==> src/rtl/bldc_commutation_ctrl.sv <==
// Six-step trapezoidal commutation sequencer for the BLDC power stage.
// It applies high-side PWM, inserts break-before-make dead time, and latches a fault when the sector stays invalid.
module bldc_commutation_ctrl #(
  parameter int pwm_clk_freq_hz = 100_286_000,
  parameter int pwm_freq_hz     = 100_000,
  parameter int duty_width      = $clog2(pwm_clk_freq_hz / pwm_freq_hz) + 1,
  parameter int dead_cycles     = 10,
  parameter int fault_cycles    = 4
) (
  input  logic                  clk,
  input  logic                  reset,
  input  logic [2:0]            sector,
  input  logic                  run,
  input  logic                  dir,
  input  logic [duty_width-1:0] duty,
  input  logic                  fault_clear,
  output logic [5:0]            phase_enable,
  output logic [1:0]            state,
  output logic                  fault,
  output logic                  pwm_sync
);

  localparam int PERIOD = pwm_clk_freq_hz / pwm_freq_hz;
  localparam logic [duty_width-1:0] PERIOD_W = duty_width'(PERIOD);
  localparam logic [duty_width-1:0] LAST_CNT = duty_width'(PERIOD - 1);
  localparam int DEAD_W = $clog2(dead_cycles + 1);
  localparam int INV_W  = $clog2(fault_cycles + 1);
  localparam logic [DEAD_W-1:0] DEAD_LOAD = DEAD_W'(dead_cycles);
  localparam logic [INV_W-1:0]  INV_LIMIT = INV_W'(fault_cycles);

  localparam logic [1:0] ST_IDLE  = 2'd0;
  localparam logic [1:0] ST_DEAD  = 2'd1;
  localparam logic [1:0] ST_DRIVE = 2'd2;
  localparam logic [1:0] ST_FAULT = 2'd3;

  logic [duty_width-1:0] pwm_cnt;
  logic [duty_width-1:0] duty_eff;
  logic                  pwm_on;
  logic                  sector_valid;
  logic [2:0]            idx;
  logic [2:0]            key_q;
  logic                  key_change;
  logic [INV_W-1:0]      inv_cnt;
  logic [INV_W-1:0]      inv_next;
  logic                  fault_hit;
  logic [DEAD_W-1:0]     dead_cnt;
  logic [DEAD_W-1:0]     dead_next;
  logic [1:0]            state_next;
  logic [5:0]            drive_pattern;

  // The PWM carrier runs in every state, so duty and sync timing do not depend on the FSM.
  always_ff @(posedge clk or posedge reset) begin
    if (reset) begin
      pwm_cnt  <= '0;
      pwm_sync <= 1'b0;
    end else if (pwm_cnt == LAST_CNT) begin
      pwm_cnt  <= '0;
      pwm_sync <= 1'b1;
    end else begin
      pwm_cnt  <= pwm_cnt + duty_width'(1);
      pwm_sync <= 1'b0;
    end
  end

  assign duty_eff     = (duty >= PERIOD_W) ? PERIOD_W : duty;
  assign pwm_on       = (pwm_cnt < duty_eff);
  assign sector_valid = (sector < 3'd6);

  // For CCW, the table index is shifted half a turn (+3 mod 6).
  always_comb begin
    idx = sector;
    if (dir) begin
      idx = (sector >= 3'd3) ? (sector - 3'd3) : (sector + 3'd3);
    end
  end

  assign key_change = sector_valid && (idx != key_q);

  always_comb begin
    inv_next = '0;
    if (!sector_valid) begin
      inv_next = (inv_cnt >= INV_LIMIT) ? INV_LIMIT : (inv_cnt + INV_W'(1));
    end
  end

  assign fault_hit = (inv_next >= INV_LIMIT);

  // A fault trip takes priority over every other event. An invalid sector holds the dead counter.
  always_comb begin
    state_next = state;
    dead_next  = dead_cnt;
    case (state)
      ST_IDLE: begin
        if (fault_hit) begin
          state_next = ST_FAULT;
        end else if (run && sector_valid) begin
          state_next = ST_DEAD;
          dead_next  = DEAD_LOAD;
        end
      end
      ST_DEAD: begin
        if (fault_hit) begin
          state_next = ST_FAULT;
        end else if (!run) begin
          state_next = ST_IDLE;
        end else if (key_change) begin
          dead_next = DEAD_LOAD;
        end else if (sector_valid) begin
          if (dead_cnt <= DEAD_W'(1)) begin
            state_next = ST_DRIVE;
          end else begin
            dead_next = dead_cnt - DEAD_W'(1);
          end
        end
      end
      ST_DRIVE: begin
        if (fault_hit) begin
          state_next = ST_FAULT;
        end else if (!run) begin
          state_next = ST_IDLE;
        end else if (!sector_valid || key_change) begin
          state_next = ST_DEAD;
          dead_next  = DEAD_LOAD;
        end
      end
      ST_FAULT: begin
        if (fault_clear && !run) begin
          state_next = ST_IDLE;
        end
      end
      default: state_next = ST_IDLE;
    endcase
  end

  // Bit order is {AH,BH,CH,AL,BL,CL}. Only the high side is chopped by the PWM.
  always_comb begin
    drive_pattern = '0;
    case (idx)
      3'd0:    drive_pattern = {pwm_on, 1'b0, 1'b0, 1'b0, 1'b1, 1'b0};
      3'd1:    drive_pattern = {pwm_on, 1'b0, 1'b0, 1'b0, 1'b0, 1'b1};
      3'd2:    drive_pattern = {1'b0, pwm_on, 1'b0, 1'b0, 1'b0, 1'b1};
      3'd3:    drive_pattern = {1'b0, pwm_on, 1'b0, 1'b1, 1'b0, 1'b0};
      3'd4:    drive_pattern = {1'b0, 1'b0, pwm_on, 1'b1, 1'b0, 1'b0};
      3'd5:    drive_pattern = {1'b0, 1'b0, pwm_on, 1'b0, 1'b1, 1'b0};
      default: drive_pattern = '0;
    endcase
  end

  always_ff @(posedge clk or posedge reset) begin
    if (reset) begin
      state        <= ST_IDLE;
      dead_cnt     <= '0;
      inv_cnt      <= '0;
      key_q        <= '0;
      phase_enable <= '0;
    end else begin
      state    <= state_next;
      dead_cnt <= dead_next;
      inv_cnt  <= inv_next;
      if (sector_valid) begin
        key_q <= idx;
      end
      phase_enable <= (state_next == ST_DRIVE) ? drive_pattern : 6'b000000;
    end
  end

  assign fault = (state == ST_FAULT);

endmodule

==> config.mk <==
export PLATFORM = ihp-sg13g2
export DESIGN_NAME = bldc_commutation_ctrl
export DESIGN_NICKNAME = d
export VERILOG_FILES = /design/src/rtl/bldc_commutation_ctrl.sv
export SDC_FILE = /design/constraint.sdc
export NUM_CORES = 1
export LEC_CHECK = 0
export ABC_AREA = 0
export BUFFER_PORTS_ARGS = -buffer_cell sg13g2_buf_2
export CORE_ASPECT_RATIO = 0.8
export CORE_MARGIN = 22
export CORE_UTILIZATION = 50
export DETAILED_ROUTE_END_ITERATION = 6
export GPL_ROUTABILITY_DRIVEN = 0
export PLACE_DENSITY = 0.74
export SLEW_MARGIN = 10
export SYNTH_ARGS = -nofsm -noshare
export SYNTH_HDL_FRONTEND = slang
export SYNTH_SLANG_ARGS = --single-unit
==> constraint.sdc <==
create_clock -name clk -period 1.56 [get_ports clk]
set_clock_uncertainty 0.2 [all_clocks]
set_input_delay 0.312 -clock clk [delete_from_list [all_inputs] [get_ports clk]]
set_output_delay 0.312 -clock clk [all_outputs]
set_load 0.05 [all_outputs]
==> impl_results.md, run 1 <==
- Clock-pin slew on the worst setup and hold paths: 0.04 ns
- WHS Path Cells: 1
- Slowest stage cell, crit path: dfrbpq_2
- RSZ-0062 raised after global routing: true
- Worst Path Arrival: 1.48 ns
- F_max: 636 MHz
- Placed cell count: 328
- CTS sink cnt: 30
- Critical Path Fanout Max: 7
- Failing checks: setup timing
- First-pass GRT wire length: 11.3 mm
- Reg2Reg Depth: 9
- Vias: 1990
- DR DRC count: 0
- Count of port buffers added during placement: 28
- R2R Setup Slk: -0.01 ns
- Worst Hold End: inv_cnt[1]$_DFF_PP0_
- Site Rows: 19
- H-tree Lvls: 3
- Leakage power: 169 nW
- Clock power frac: 23.6%
- Overflow left after global routing: 0
- Nets@finish: 362
- P_sw: 334 uW
- Critical Path Start Type: register
- Antenna violation net count after detailed routing: 0
- Final Cycle Share: 101%
- Int Power: 1.38 mW
- Worst skew pair latency: 0.23 ns
- Die Area: 16700 um^2
- Worst slew pin tran: 0.240 ns
- Area of the mapped netlist: 3630 um^2
- Die H: 120 um
- Initial antenna violation count: 0
- Worst setup margin: -0.0117 ns
- Ports: 29
- Worst path required time: 1.47 ns
- Crit path cell chain: nor2b_2 > buf_1 > a22oi_1 > a21oi_1 > a21o_1 > a221oi_1 > buf_2 > nor2b_2 > a21o_1
- CTS root buf: buf_4
- Iter 0 DRT Violations: 77
- HP Class: reg2reg
- Sw Ratio: 19.5%
- Placed wire-length estimate: 5.58 mm
- Instance area at placement: 4200 um^2
- Vias/cell: 5.80
- Max cap viols: 0
- Power Density: 386 nW/um^2
- Global router's overall resource usage: 6.00%
- Worst slew margin: 90.4%
- DR WL/cell: 20.6 um
- Logic gate share of total power: 13.4%
- Crit path kind: reg2reg
- Clk buf depth: 2
- Routed WL: 7.08 mm
- Syn Area/Cell: 14.2 um^2
- Worst hold start: inv_cnt[2]$_DFF_PP0_
- Final min period: 1.57 ns
- Largest net degree at the start of global routing: 9
- Storage cell area: 1470 um^2
- Number of global-route vias before repair: 2003
- Sequential power share: 63.0%
- Syn nets: 275
- Slowest stage delay, CP: 0.20 ns
- Tapcell Cnt: 0
- Library cells used by synthesis: 31
- Final Setup Violations: 1
- FF+latch count, synth: 30
- Hold_buf cts: 0
- CTS tree: built
- Status: finished with violations
- WHS: 0.0794 ns
- Reg2Reg Capture Point: dead_cnt[0]$_DFFE_PP0P_
- Non-Filler Instances: 343
- Crit end category: register
- Final Hold Fails: 0
- Starting Density: 53.1%
- Yosys warning total: 1
- Final instance area: 4430 um^2
- Peak VDD IR: 4.54 mV
- Core Box Area: 6830 um^2
- Area Overhead vs Synth: 22.3%
- Max Slew Vio Count: 0
- R2r startpoint: key_q[0]$_DFFE_PP0N_
- Area occupied by multi-input gates: 1990 um^2
- Drt first pass iters: 4
- Max-fanout violation count: 0
- CP top delay family: compound AO/OA/AOI/OAI gates
- Die width: 139 um
- WP buf/inv: 2
- FILL cells: 364
- Post-synthesis cell count: 256
- Fraction of layout cells with a size suffix above 1: 15.5%
- CTS Buf Count: 9
- Antenna diodes: 0
- Sequential fraction of the synthesis area: 40.5%
## state kept, by name, indices dropped and copies added (netlist names)
signal and flops:
dead_cnt 4, inv_cnt 3, key_q 3, phase_enable 6, pwm_cnt 11, pwm_sync 1, state 2
## worst max-delay path by stage
stage	endpoint	slack, ns	from	depth (start not counted)
floorplan	dead_cnt[0]$_DFFE_PP0P_	-0.12	sector[2]	8
global placement	dead_cnt[1]$_DFFE_PP0P_	-0.17	sector[0]	9
detailed placement	dead_cnt[1]$_DFFE_PP0P_	-0.26	sector[0]	9
CTS	dead_cnt[0]$_DFFE_PP0P_	0.02	key_q[0]$_DFFE_PP0N_	9
global route	dead_cnt[1]$_DFFE_PP0P_	-0.05	key_q[0]$_DFFE_PP0N_	8
finish	dead_cnt[0]$_DFFE_PP0P_	-0.01	key_q[0]$_DFFE_PP0N_	9
## power by group through the flow
stage	Combinational (mW)	Sequential, mW	Clock (mW)
after floorplan	0.140	1.09	0
after global placement	0.218	1.09	0
after detailed placement	0.221	1.09	0
after CTS	0.224	1.08	0.415
after global routing	0.252	1.08	0.447
final	0.230	1.08	0.404
## routing by layer
| layer | track usage, % | vias to the layer above | wire length (um) |
|---|---|---|---|
| Metal3 | 9.70 | 33 | 3120 |
| Metal4 | 0 | 2 | 99 |
| Metal5 | 0 | - | 2 |
| Metal1 | - | 1087 | - |
| Metal2 | 15.0 | 868 | 3860 |
## Yosys cell counts
cell type / n / area, um^2
dfrbpq_1: 30 / 1470
nor2b_1: 7 / 63.5
buf_8: 1 / 23.6
and3_1: 1 / 12.7
and3_2: 1 / 12.7
nor4_1: 5 / 54.4
inv_2: 1 / 7.26
nand4_1: 2 / 21.8
buf_1: 7 / 50.8
nand3_1: 11 / 99.8
buf_4: 1 / 14.5
nand2b_1: 11 / 99.8
and4_1: 4 / 58.1
or2_1: 3 / 27.2
or4_1: 1 / 14.5
buf_2: 2 / 18.1
nor2_1: 34 / 247
or3_1: 3 / 38.1
nand3b_1: 5 / 63.5
nand2_1: 13 / 94.3
a21oi_1: 19 / 172
xnor2_1: 10 / 145
xor2_1: 5 / 72.6
a21o_1: 10 / 127
a221oi_1: 9 / 131
inv_1: 21 / 114
o21ai_1: 18 / 163
and2_1: 5 / 45.4
nor3_1: 7 / 63.5
nor2b_2: 1 / 12.7
a22oi_1: 8 / 86.8
## cell usage in the layout (no fill, tap or decap), types with 7 or more instances in the layout
master / count
nor2_1: 32
buf_1: 56
nand3_1: 11
nor3_1: 7
o21ai_1: 18
dfrbpq_1: 29
buf_2: 28
buf_4: 11
xnor2_1: 10
nand2_1: 13
nand2b_1: 11
a221oi_1: 9
a22oi_1: 8
a21oi_1: 19
inv_1: 23
a21o_1: 10
## logic make-up (layout without fill, tap and decap cells)
| family | count (synthesis) | after routing | synth area share, % |
|---|---|---|---|
| compound gates | 64 | 64 | 18.8 |
| flops | 30 | 30 | 40.5 |
| buf+inv | 33 | 120 | 6.31 |
| xor+xnor | 15 | 15 | 6.01 |
| simple gates | 114 | 114 | 28.4 |
## through the flow
stage,utilization [%],setup WS (ns),power [mW],setup TNS (ns)
finish,65.0,-0.0117,1.71,-0.0117
global route,65.0,-0.0537,1.78,-0.220
CTS,63.7,0.0203,1.72,0
detailed placement,61.5,-0.256,1.31,-2.31
global placement,61.5,-0.170,1.30,-1.45
floorplan,-,-0.115,1.23,-0.282
## final cells by class
cell class | count | share of cell area, %
flip-flops and latches | 30 | 33.2
repair buffers | 87 | 16.1
multi-input cells | 193 | 44.8
clock buffers | 9 | 2.95
inverters | 22 | 2.74
clock inverters | 2 | 0.245
## timing repair
item,in CTS,in global routing
setup endpoints to repair,3,11
gates resized for setup,2,8
setup buffers,0,4
pin swaps,0,16
gates cloned,0,0
(Power assumes the default switching activity.)
==> inputs of run 2 (changes only) <==
--- a/config.mk
+++ b/config.mk
@@ -13,6 +13,7 @@
 export DETAILED_ROUTE_END_ITERATION = 6
 export GPL_ROUTABILITY_DRIVEN = 0
 export PLACE_DENSITY = 0.74
+export SKIP_CTS_REPAIR_TIMING = 1
 export SLEW_MARGIN = 10
 export SYNTH_ARGS = -nofsm -noshare
 export SYNTH_HDL_FRONTEND = slang
==> run 2 against run 1 <==
Effect of this change:
- the run still ends with setup timing unresolved
- setup slack improved by 0.0097 ns
- hold slack about the same
- critical path depth is the same
- combinational power barely moved
- clock power is essentially flat
- critical path type unchanged
- highest routed layer is now Metal4
==> impl_results.md, run 2 (synthesized netlist as in run 1, its figures left out) <==
- Status: finished with violations
- First-pass GRT wire length: 11.2 mm
- Antenna violation net count after detailed routing: 0
- Area Overhead vs Synth: 22.2%
- Sequential power share: 63.0%
- Most common cell after layout, fill and taps aside: buf_1
- Die H: 120 um
- CTS tree: built
- Failing checks: setup timing
- Top Registers: pwm_cnt x11, phase_enable x6, dead_cnt x4
- Worst Setup EP: dead_cnt[0]$_DFFE_PP0P_
- Reg2Reg Depth: 9
- CTS root buf: buf_4
- Power, Total: 1.71 mW
- Int Power: 1.38 mW
- Fraction of layout cells with a size suffix above 1: 16.1%
- Reg2Reg Capture Point: dead_cnt[0]$_DFFE_PP0P_
- Placed cell count: 328
- Worst Setup SP: key_q[0]$_DFFE_PP0N_
- Count of port buffers added during placement: 28
- Worst path required time: 1.47 ns
- Commonest cells after routing, fill and taps aside: 52 x buf_1, 32 x nor2_1, 29 x dfrbpq_1, 29 x buf_2, 23 x inv_1
- Global router's overall resource usage: 5.97%
- Max Slew Vio Count: 0
- R2R Setup Slk: -0.002 ns
- Vias: 1986
- Final min period: 1.56 ns
- Starting Density: 53.1%
- HP Class: reg2reg
- Peak VDD IR: 4.54 mV
- Metal3 routed WL: 3.15 mm
- Max-fanout violation count: 0
- Ports: 29
- Crit end category: register
- Sw Ratio: 19.6%
- Antenna diodes: 0
- Non-Filler Instances: 341
- Metal4 wire len: 88 um
- Slowest stage cell, crit path: dfrbpq_2
- Clock-pin slew on the worst setup and hold paths: 0.04 ns
- R2r startpoint: key_q[0]$_DFFE_PP0N_
- Worst setup margin: -0.00195 ns
- Stages on worst setup path: 9
- Worst Path Arrival: 1.48 ns
- FILL cells: 364
- Max FFs per register: 11
- Core Box Area: 6830 um^2
- Worst skew pair latency: 0.23 ns
- P_sw: 335 uW
- Final Cycle Share: 100%
- Iter 0 DRT Violations: 70
- Overflow left after global routing: 0
- WP buf/inv: 2
- Site Rows: 19
- DR DRC count: 0
- Drt first pass iters: 4
- RSZ-0062 raised after global routing: true
- Routed WL: 7.16 mm
- DR WL/cell: 21.0 um
- Largest net degree at the start of global routing: 9
- Slowest stage delay, CP: 0.20 ns
- Instance area at placement: 4200 um^2
- Worst slew margin: 90.5%
- F_max: 640 MHz
- Logic gate share of total power: 13.5%
- Power Density: 387 nW/um^2
- Number of global-route vias before repair: 1996
- Tapcell Cnt: 0
- Placed wire-length estimate: 5.58 mm
- Biggest register: pwm_cnt
- Wire length on Metal2: 3.92 mm
- Critical Path Start Type: register
- Leakage power: 169 nW
- Clk buf depth: 2
- Nets@finish: 360
- CP top delay family: compound AO/OA/AOI/OAI gates
- Vias/cell: 5.82
- Crit path kind: reg2reg
- CTS Buf Count: 9
- Worst slew pin tran: 0.237 ns
- Final Hold Fails: 0
- CTS sink cnt: 30
- Final instance area: 4430 um^2
- Initial antenna violation count: 0
- H-tree Lvls: 3
- Final Setup Violations: 1
- Clock power frac: 23.5%
- Crit path cell chain: nor2b_2 > buf_2 > a22oi_1 > a21oi_1 > a21o_1 > a221oi_1 > buf_2 > nor2b_2 > a21o_1
- Max cap viols: 0
- Die Area: 16700 um^2
- Die width: 139 um
- Critical Path Fanout Max: 7
## run 2: cell types whose count changed in the layout (fill, tap and decap cells not counted), sizes merged
cell  delta
buf      -2
## run 2: power groups by stage
stage	registers [mW]	clock network, mW	logic [mW]
after floorplan	1.09	0	0.140
after detailed placement	1.09	0	0.221
after global routing	1.08	0.447	0.254
after CTS	1.08	0.415	0.222
after global placement	1.09	0	0.218
final	1.08	0.404	0.232
## run 2: how the worst min path moves through the flow
stage | start | endpoint | slack (ns) | depth (start not counted)
after CTS | inv_cnt[2]$_DFF_PP0_ | inv_cnt[1]$_DFF_PP0_ | 0.08 | 1
final | inv_cnt[2]$_DFF_PP0_ | inv_cnt[1]$_DFF_PP0_ | 0.08 | 1
after global routing | inv_cnt[2]$_DFF_PP0_ | inv_cnt[1]$_DFF_PP0_ | 0.09 | 1
after global placement | inv_cnt[2]$_DFF_PP0_ | inv_cnt[1]$_DFF_PP0_ | 0.06 | 1
after floorplan | inv_cnt[2]$_DFF_PP0_ | inv_cnt[1]$_DFF_PP0_ | 0.05 | 1
after detailed placement | inv_cnt[2]$_DFF_PP0_ | inv_cnt[1]$_DFF_PP0_ | 0.07 | 1
## run 2: layout make-up
class / instances / area [um^2] / area share, %
Sequential cell: 30 / 1470 / 33.2
Clock inverter: 2 / 10.9 / 0.246
Timing Repair Buffer: 85 / 708 / 16.0
Inverter: 22 / 122 / 2.74
Multi-Input combinational cell: 193 / 1990 / 44.9
Clock buffer: 9 / 131 / 2.95
## run 2: per-stage QoR
step / hold slack [ns] / utilization, % / TNS [ns] / setup slack, ns
finish: 0.0795 / 64.9 / -0.00195 / -0.00195
global route: 0.0948 / 64.9 / -0.183 / -0.0658
CTS: 0.0774 / 63.6 / -0.0302 / -0.0125
detailed placement: 0.0663 / 61.5 / -2.31 / -0.256
global placement: 0.0619 / 61.5 / -1.45 / -0.170
floorplan: 0.0483 / - / -0.282 / -0.115
## run 2: worst reg2reg max path: stages, from the launching register on
cell      delay, ns
dfrbpq_2       0.20
nor2b_2        0.10
buf_2          0.08
a22oi_1        0.09
a21oi_1        0.08
a21o_1         0.14
a221oi_1       0.16
buf_2          0.15
nor2b_2        0.13
a21o_1         0.11
## run 2: metal layers
metal	share of wire, %	vias to the layer above	global-route usage, %
Metal1	-	1083	-
Metal2	55	876	14.9
Metal3	44	27	9.70
Metal4	1.2	0	0
Metal5	0	-	0
